`src/rtl/cnn_maxp_pkg.sv`:
```
// Shared definitions for the streaming max-pooling block: compare modes,
// the float ordering key and the pipeline latency.
package cnn_maxp_pkg;

    localparam int MODE_INT  = 0;
    localparam int MODE_FP32 = 1;

    // Maps an IEEE-754 word onto an unsigned key with total order -NaN < -inf < ... < -0 < +0 < ... < +NaN.
    function automatic logic [31:0] fp32_key(input logic [31:0] x);
        logic [31:0] key;
        if (x[31]) begin
            key = ~x;
        end else begin
            key = {1'b1, x[30:0]};
        end
        return key;
    endfunction

    function automatic int maxp_lat(input int k);
        return 1 + $clog2(k * k);
    endfunction

endpackage

```
`src/rtl/cnn_maxp_cmp2.sv`:
```
// One registered node of the max tree: picks the larger valid input, input a on ties.
module cnn_maxp_cmp2
    import cnn_maxp_pkg::*;
#(
    parameter int DATA_WIDTH = 32,
    parameter int MODE       = MODE_FP32
) (
    input  logic                  clk,
    input  logic                  reset,
    input  logic [DATA_WIDTH-1:0] a,
    input  logic                  a_valid,
    input  logic [DATA_WIDTH-1:0] b,
    input  logic                  b_valid,
    output logic [DATA_WIDTH-1:0] y,
    output logic                  y_valid
);

    logic b_greater_s;
    logic sel_b_s;

    generate
        if (MODE == MODE_FP32) begin : g_fp
            assign b_greater_s = fp32_key(b) > fp32_key(a);
        end else begin : g_int
            assign b_greater_s = $signed(b) > $signed(a);
        end
    endgenerate

    // Input selection: a masked-out operand never wins.
    always_comb begin
        sel_b_s = 1'b0;
        if (a_valid && b_valid) begin
            sel_b_s = b_greater_s;
        end else if (b_valid) begin
            sel_b_s = 1'b1;
        end else begin
            sel_b_s = 1'b0;
        end
    end

    // Node register.
    always_ff @(posedge clk) begin
        if (reset) begin
            y       <= '0;
            y_valid <= 1'b0;
        end else begin
            y       <= sel_b_s ? b : a;
            y_valid <= a_valid | b_valid;
        end
    end

endmodule

```
`src/rtl/cnn_maxp_multi_channel.sv`:
```
// Streaming K x K / stride S max pooling over channel-sequential raster input,
// with a line buffer shared by all channels and a registered binary compare tree.
module cnn_maxp_multi_channel
    import cnn_maxp_pkg::*;
#(
    parameter int DATA_WIDTH     = 32,
    parameter int IMAGE_WIDTH    = 16,
    parameter int IMAGE_HEIGHT   = 16,
    parameter int CHANNEL_NUM_IN = 4,
    parameter int KERNEL         = 3,
    parameter int STRIDE         = 2,
    parameter int MODE           = 1
) (
    input  logic                  clk,
    input  logic                  reset,
    input  logic                  valid_in,
    input  logic [DATA_WIDTH-1:0] pxl_in,
    output logic [DATA_WIDTH-1:0] pxl_out,
    output logic                  valid_out,
    output logic                  last_out
);

    localparam int TAPS  = KERNEL * KERNEL;
    localparam int DEPTH = maxp_lat(KERNEL) - 1;
    localparam int NL    = 1 << DEPTH;
    localparam int COL_W = (IMAGE_WIDTH > 1) ? $clog2(IMAGE_WIDTH) : 1;
    localparam int ROW_W = (IMAGE_HEIGHT > 1) ? $clog2(IMAGE_HEIGHT) : 1;
    localparam int CH_W  = (CHANNEL_NUM_IN > 1) ? $clog2(CHANNEL_NUM_IN) : 1;

    logic [COL_W-1:0]      col_r;
    logic [ROW_W-1:0]      row_r;
    logic [CH_W-1:0]       ch_r;
    logic                  col_last_s, row_last_s, ch_last_s;
    logic                  emit_s;
    logic [DATA_WIDTH-1:0] lb_r   [0:KERNEL-2][0:IMAGE_WIDTH-1];
    logic [DATA_WIDTH-1:0] colv_s [0:KERNEL-1];
    logic [KERNEL-1:0]     colm_s;
    logic [DATA_WIDTH-1:0] win_d_r [0:TAPS-1];
    logic [TAPS-1:0]       win_v_r;
    logic [DEPTH:0]        tag_v_r, tag_l_r;
    logic [DATA_WIDTH-1:0] node_d_s [1:2*NL-1];
    logic                  node_v_s [1:2*NL-1];

    assign col_last_s = (col_r == COL_W'(IMAGE_WIDTH - 1));
    assign row_last_s = (row_r == ROW_W'(IMAGE_HEIGHT - 1));
    assign ch_last_s  = (ch_r == CH_W'(CHANNEL_NUM_IN - 1));
    assign emit_s     = valid_in && ((int'(row_r) % STRIDE) == STRIDE - 1)
                                 && ((int'(col_r) % STRIDE) == STRIDE - 1);

    // Position counters, advanced by accepted pixels only.
    always_ff @(posedge clk) begin
        if (reset) begin
            col_r <= '0;
            row_r <= '0;
            ch_r  <= '0;
        end else if (valid_in) begin
            if (col_last_s) begin
                col_r <= '0;
                if (row_last_s) begin
                    row_r <= '0;
                    ch_r  <= ch_last_s ? CH_W'(0) : ch_r + CH_W'(1);
                end else begin
                    row_r <= row_r + ROW_W'(1);
                end
            end else begin
                col_r <= col_r + COL_W'(1);
            end
        end
    end

    // Line buffer: slot j of a column holds the pixel j+1 rows above the current one.
    always_ff @(posedge clk) begin
        if (valid_in) begin
            lb_r[0][col_r] <= pxl_in;
            for (int j = 1; j < KERNEL - 1; j++) begin
                lb_r[j][col_r] <= lb_r[j-1][col_r];
            end
        end
    end

    // Incoming window column, top row first; rows above the channel's row 0 are padding.
    always_comb begin
        colm_s = '0;
        for (int i = 0; i < KERNEL - 1; i++) begin
            colv_s[i] = lb_r[KERNEL-2-i][col_r];
            colm_s[i] = (int'(row_r) >= KERNEL - 1 - i);
        end
        colv_s[KERNEL-1] = pxl_in;
        colm_s[KERNEL-1] = 1'b1;
    end

    // Window register, raster tap order; at column 0 the older columns belong to the previous row.
    always_ff @(posedge clk) begin
        if (reset) begin
            win_v_r <= '0;
        end else if (valid_in) begin
            for (int i = 0; i < KERNEL; i++) begin
                for (int j = 0; j < KERNEL - 1; j++) begin
                    win_d_r[i*KERNEL+j] <= win_d_r[i*KERNEL+j+1];
                    win_v_r[i*KERNEL+j] <= (col_r == COL_W'(0)) ? 1'b0 : win_v_r[i*KERNEL+j+1];
                end
                win_d_r[i*KERNEL+KERNEL-1] <= colv_s[i];
                win_v_r[i*KERNEL+KERNEL-1] <= colm_s[i];
            end
        end
    end

    // Window valid / last tags travel alongside the tree, independent of valid_in.
    always_ff @(posedge clk) begin
        if (reset) begin
            tag_v_r <= '0;
            tag_l_r <= '0;
        end else begin
            tag_v_r <= {tag_v_r[DEPTH-1:0], emit_s};
            tag_l_r <= {tag_l_r[DEPTH-1:0], emit_s && ch_last_s && row_last_s && col_last_s};
        end
    end

    genvar g;
    generate
        for (g = 0; g < NL; g++) begin : g_leaf
            if (g < TAPS) begin : g_tap
                assign node_d_s[NL+g] = win_d_r[g];
                assign node_v_s[NL+g] = win_v_r[g];
            end else begin : g_pad
                assign node_d_s[NL+g] = '0;
                assign node_v_s[NL+g] = 1'b0;
            end
        end
        // Heap-ordered tree: the left child always covers earlier taps, so ties keep raster order.
        for (g = 1; g < NL; g++) begin : g_node
            cnn_maxp_cmp2 #(
                .DATA_WIDTH(DATA_WIDTH),
                .MODE      (MODE)
            ) u_cmp (
                .clk    (clk),
                .reset  (reset),
                .a      (node_d_s[2*g]),
                .a_valid(node_v_s[2*g]),
                .b      (node_d_s[2*g+1]),
                .b_valid(node_v_s[2*g+1]),
                .y      (node_d_s[g]),
                .y_valid(node_v_s[g])
            );
        end
    endgenerate

    // Output register.
    always_ff @(posedge clk) begin
        if (reset) begin
            pxl_out   <= '0;
            valid_out <= 1'b0;
            last_out  <= 1'b0;
        end else begin
            valid_out <= tag_v_r[DEPTH] & node_v_s[1];
            last_out  <= tag_l_r[DEPTH];
            if (tag_v_r[DEPTH]) begin
                pxl_out <= node_d_s[1];
            end
        end
    end

endmodule

```
`config.mk`:
```
export PLATFORM = ihp-sg13g2
export DESIGN_NAME = cnn_maxp_multi_channel
export DESIGN_NICKNAME = d
export VERILOG_FILES = /design/src/rtl/cnn_maxp_pkg.sv /design/src/rtl/cnn_maxp_cmp2.sv /design/src/rtl/cnn_maxp_multi_channel.sv
export SDC_FILE = /design/constraint.sdc
export NUM_CORES = 2
export LEC_CHECK = 0
export BUFFER_PORTS_ARGS = -buffer_cell sg13g2_buf_2
export CAP_MARGIN = 20
export CORE_ASPECT_RATIO = 0.8
export CORE_MARGIN = 24
export CORE_UTILIZATION = 55
export CTS_CLUSTER_DIAMETER = 120
export DETAILED_ROUTE_END_ITERATION = 10
export GPL_TIMING_DRIVEN = 1
export HOLD_SLACK_MARGIN = 0.12
export PLACE_DENSITY = 0.74
export SLEW_MARGIN = 20
export SYNTH_ARGS = -nofsm -noshare
export SYNTH_HDL_FRONTEND = slang
export SYNTH_SLANG_ARGS = --single-unit
```
`constraint.sdc`:
```
create_clock -name clk -period 5.1 [get_ports clk]
set_input_delay 1.02 -clock clk [delete_from_list [all_inputs] [get_ports clk]]
set_output_delay 1.02 -clock clk [all_outputs]
set_load 0.005 [all_outputs]
```
# Word level (Yosys, flattened, before mapping)
# Memories as Yosys holds them, arrays and structs flattened.
# Index checks and enable logic that the tools add are counted.
# Widths: inputs -> output; s select.
dict set report word_totals {
  output_inout_bits 34
  regBits 426
  mem_count 2
  mem_bits_rw 1312
}
# name depth word_bits rd rd_clocked_by_memory_dff wr line
set memory_table {}
lappend memory_table {lb_r 2 512 2 0 2 cnn_maxp_multi_channel.sv:35} ;# logic [DATA_WIDTH-1:0] lb_r [0:KERNEL-2][0:IMAGE_WIDTH-1];
lappend memory_table {win_d_r 9 32 9 0 9 cnn_maxp_multi_channel.sv:38} ;# logic [DATA_WIDTH-1:0] win_d_r [0:TAPS-1];
dict set report classes {
  bitwise 26
  add_sub_neg 3
  n_reduce_logical 17
  n_mux 61
  n_lt_le_gt_ge 12
  eq_ne 3
}
# cell n
set ops {}
lappend ops {{$mux 32} 29}
lappend ops {{$mux 512} 1}
lappend ops {{$not 32->32} 16}
lappend ops {{$bmux 32 s4} 2}
lappend ops {{$gt 32x32->1} 8}
lappend ops {{$demux 32 s4} 1}
lappend ops {{$mux 1} 25}
lappend ops {{$logic_and 1x1->1} 14}
lappend ops {{$add 4x1->4 const B} 2}
lappend ops {{$eq 4x4->1 const B} 2}
lappend ops {{$mux 4} 2}
lappend ops {{$or 1x1->1} 8}
lappend ops {{$ge 5x5->1 const B} 1}
lappend ops {{$lt 5x1->1 const B} 1}
lappend ops {{$not 4->5} 1}
lappend ops {{$ge 4x1->1 const B} 1}
lappend ops {{$ge 4x2->1 const B} 1}
lappend ops {{$logic_not 4->1} 1}
lappend ops {{$reduce_and 3->1} 1}
lappend ops {{$add 2x1->2 const B} 1}
lappend ops {{$eq 2x2->1 const B} 1}
lappend ops {{$mux 2} 1}
lappend ops {{$reduce_and 2->1} 1}
lappend ops {{$and 1x1->1} 1}

# Longest topological paths before layout
dict set report logic_depth {
  depth_word 6
  ltp_mapped 17
  depth_no_buf 9
}

# Modules after synthesis
# Synthesis repeated with hierarchy kept, for this count alone.
dict set report hier_totals {
  hier_cells 9846
  area_unflattened_um2 201051.4
}
# module area_each_um2 cells_per_inst instances
set by_module_without_submodules {}
lappend by_module_without_submodules {cnn_maxp_multi_channel 112148.7 3996 1}
lappend by_module_without_submodules {cnn_maxp_cmp2 5926.9 390 15}

# Worst setup path after synthesis
# No wires, ideal clock.
dict set report synth_path {
  path_kind {input -> register}
  start {input valid_in}
  end {memory lb_r[0][769] (netlist bit)}
  n_path_buf 5
  setup_ns 0.122
  arrival_time_ns 2.056
  t_required_ns 4.978
  cell_stages 9
  slack_ns 2.921
  path_cell_list {buf_1 -> nand2_1 -> or2_1 -> buf_1 -> nor2_1 -> buf_1 -> buf_2 -> buf_1 -> mux2_1}
}
# element line
set synth_lines {}
lappend synth_lines {{from (decl)} cnn_maxp_multi_channel.sv:16} ;# input logic valid_in,
lappend synth_lines {{to (decl)} cnn_maxp_multi_channel.sv:35}

==> qor_table.md <==
| Item | Value | Unit |
|:---|:---|:---|
| Result of the run | complete, but fails checks | - |
| Failing checks | fanout limit | - |
| Crit path max fanout | 8 | - |
| GRT Util Overall | 10.9 | % |
| Root buffer cell | buf_16 | - |
| Part of the total power dissipated in the clock network | 28.0 | % |
| Final critical delay including setup and external delays | 3220 | ps |
| Critical path's slowest cell | buf_1 | - |
| Routed Metal4 length | 7.44 | mm |
| Hold bufs inserted after CTS | 0 | - |
| Top metal layer carrying routed signals | Metal5 | - |
| Initial core utilization | 55.6 | % |
| Maximum clock frequency | 310 | MHz |
| # placed instances | 8880 | - |
| Register clock-pin slew on the reported worst setup and hold paths | 30 | ps |
| Number of nets with antenna violations after routing | 0 | - |
| Filler Cells Inserted | 13300 | - |
| Routed wire length | 303 | mm |
| CTS H-tree depth | 5 | - |
| Slew Limit Headroom | 67.1 | % |
| # diodes | 0 | - |
| Initial antenna violation count | 2 | - |
| Final Hold Vio Count | 0 | - |
| Clock tree sinks | 1738 | - |
| Accumulated negative setup slack | 0 | ps |
| HP Class | reg2reg | - |
| Routed via count | 55700 | - |
| Cell Int Power | 0.0330 | W |
| Total setup buffers inserted after CTS | 0 | - |
| Mean instance size in the synthesized netlist | 22.5 | um2 |
| DIE AREA | 0.349 | mm2 |
| Number of failing setup endpoints in the final timing report | 0 | - |
| Cell Count, Final, Fillers Out | 9154 | - |
| Synthesis-to-finish area growth | 13.5 | % |
| Post-route clock skew | 16.0 | ps |
| Maximum number of pins on one net before global-route repair | 17 | - |
| Pins over their fanout limit | 1 | - |
| Sequential cell area fraction in the yosys report | 52.6 | % |
| Num ports | 69 | - |
| Ratio of total power to cell area | 230 | mW/mm2 |
| Worst-skew pair later-pin latency | 450 | ps |
| Highest-count cells in the layout ignoring fill and taps | dfrbpq_1, tiehi, mux2_1 | - |
| Area used by multi-input combinational logic | 0.0668 | mm2 |
| Library cell appearing most often on the critical path | buf_1 | - |
| Biggest cell delay along the critical path | 280 | ps |
| Total of flip-flops plus latches after synthesis | 1738 | - |
| Starting DRC count in detailed routing | 2480 | - |
| Worst Path Class, Setup | reg2reg | - |
| Detailed Routing Iterations Pass 1 | 5 | - |
| Cells resized by post-CTS repair | 0 | - |
| Row count | 127 | - |
| Die Height | 533 | um |
| Net switching fraction of the power | 21.9 | % |
| Data arrival time of the critical path | 3540 | ps |
| Final number of max-transition violations | 0 | - |
| Yosys cell types | 39 | - |
| Cell-by-cell listing of the critical path | buf_1, buf_1, xnor2_1, a22oi_1, nand4_1, nor4_1, nand3_1, o21ai_1, buf_1, buf_1, buf_1, buf_1, buf_1, buf_1, or4_1, nand4_1 | - |
| Cell area after synthesis | 0.162 | mm2 |
| CP startpoint kind | flip-flop | - |
| Worst-Margin Slew | 826 | ps |
| Remaining global-route overflow | 0 | - |
| Core region area | 0.291 | mm2 |
| TAP cells | 0 | - |
| Mean number of vias per cell | 6.08 | - |
| TritonCTS clock tree | built | - |
| Total number of nets in the final design | 9184 | - |
| Sequential Power Share | 54.3 | % |
| Sequential cell area | 0.0851 | mm2 |
| GPL Wtd Cong | 0.474 | - |
| Count of buffering cells on the critical path with inverters included | 8 | - |
| Wire length on Metal2 | 152 | mm |
| DR WL/cell | 33.1 | um |
| Net Sw Power | 0.00927 | W |
| Half-perimeter wire length after placement | 233 | mm |
| Setup repair after global routing missed its margin | false | - |
| Fraction of power consumed by combinational cells | 17.7 | % |
| Layout cell share with drive strength beyond 1 | 4.22 | % |
| Endpoint type of the worst setup path | flip-flop | - |
| Bufs on Longest Clock Path | 4 | - |
| Required time at the worst-slack endpoint | 5420 | ps |
| Number of I/O port buffers | 68 | - |
| Metal3 Wirelength | 143 | mm |
| Die boundary width | 654 | um |
| Maximum Capacitance Violations | 0 | - |
| Global-route wire length before repair | 450 | mm |
| Static leakage | 7930 | nW |
| Vias in the first global route | 58500 | - |
| Maximum vdd drop | 8.65 | mV |
| Critical path's top delay family | buffers and inverters | - |
| Final period util | 63.2 | % |
| TritonCTS Buffers | 267 | - |
| Post-route DRC violation count | 0 | - |
| Count of yosys warnings during synthesis | 2 | - |
| Synthesized instance count | 7189 | - |
## registers in the layout (all words and copies together), names as in the netlist
name / cells
lb_r: 1024
tag_v_r: 5
win_d_r: 288
pxl_out: 32
g_node.u_cmp.y_valid: 11
last_out: 1
col_r: 4
tag_l_r: 5
win_v_r: 9
ch_r: 2
g_node.u_cmp.y: 352
row_r: 4
valid_out: 1
## layout make-up
cell class | count | share of cell area [%]
Clock buffer | 274 | 6.76
Inverter | 105 | 0.318
Multi-Input combinational cell | 4472 | 36.4
Sequential cell | 1738 | 46.3
Tie cell | 1738 | 6.87
Timing Repair Buffer | 827 | 3.34
## path summary, 6_finish.rpt
kind | cells past startpoint | end | from | slack (ps)
max | 16 | g_node[9].u_cmp.y[10] | win_d_r[0][127] | 1880
min | 1 | g_node[3].u_cmp.y[23] | g_node[6].u_cmp.y[23] | 250
max reg2reg | 16 | g_node[9].u_cmp.y[10] | win_d_r[0][127] | 1880
min reg2reg | 1 | g_node[3].u_cmp.y[23] | g_node[6].u_cmp.y[23] | 250
## stage by stage
step	setup slack (ps)	instance area, um2	utilization, %	hold WS (ps)	power [W]
6_report	1880	184000	63.1	252	0.0423
5_1_grt	1650	184000	63.1	235	0.0437
4_1_cts	1910	184000	63.1	167	0.0423
3_5_place_dp	1740	171000	58.9	248	0.0305
3_3_place_gp	1840	171000	58.9	248	0.0302
2_1_floorplan	2920	174000	-	244	0.0288
## kinds of logic (layout without fill, tap and decap cells)
family,Yosys count,count (layout),synth area share [%]
multiplexers,1739,1739,23.5
AO/OA/AOI/OAI,607,607,3.76
flip-flops,1738,1738,52.6
buffers and inverters,978,1206,6.09
AND/OR/NAND/NOR,1481,1481,8.25
XOR/XNOR,645,645,5.79
other,1,1738,0.00449
## synthesized netlist by cell type (all sizes together)
| master | number | area share (%) |
|---|---|---|
| and2 | 22 | 0.12 |
| a21oi | 208 | 1.2 |
| o21ai | 193 | 1.1 |
| or4 | 68 | 0.61 |
| a221oi | 31 | 0.28 |
| xor2 | 300 | 2.7 |
| nor4 | 28 | 0.24 |
| dfrbpq | 1738 | 53 |
| nand2 | 266 | 1.2 |
| nand4 | 69 | 0.46 |
| nand3 | 71 | 0.40 |
| xnor2 | 345 | 3.1 |
| mux4 | 324 | 7.6 |
| nor2b | 455 | 2.6 |
| nand2b | 153 | 0.86 |
| or2 | 46 | 0.26 |
| a22oi | 146 | 0.98 |
| tiehi | 1 | 0.0045 |
| nor3 | 30 | 0.17 |
| inv | 105 | 0.36 |
| a21o | 29 | 0.23 |
| nor2 | 239 | 1.1 |
| or3 | 6 | 0.047 |
| nand3b | 11 | 0.086 |
| and3 | 7 | 0.055 |
| mux2 | 1415 | 16 |
| buf | 873 | 5.7 |
| and4 | 10 | 0.090 |
## metal layers
metal | global-route usage, % | vias up
Metal1 | - | 28800
Metal2 | 24.8 | 25800
Metal3 | 18.9 | 1090
Metal4 | 0.264 | 14
Metal5 | 0 | -
## power by group through the flow
stage / Sequential (W) / Clock (W) / Combinational (W)
6_report: 0.0230 / 0.0118 / 0.00748
3_3_place_gp: 0.0231 / 0 / 0.00716
2_1_floorplan: 0.0220 / 0 / 0.00686
3_5_place_dp: 0.0231 / 0 / 0.00735
4_1_cts: 0.0230 / 0.0119 / 0.00740
5_1_grt: 0.0232 / 0.0124 / 0.00815
Power figures use the tool's default switching activity.
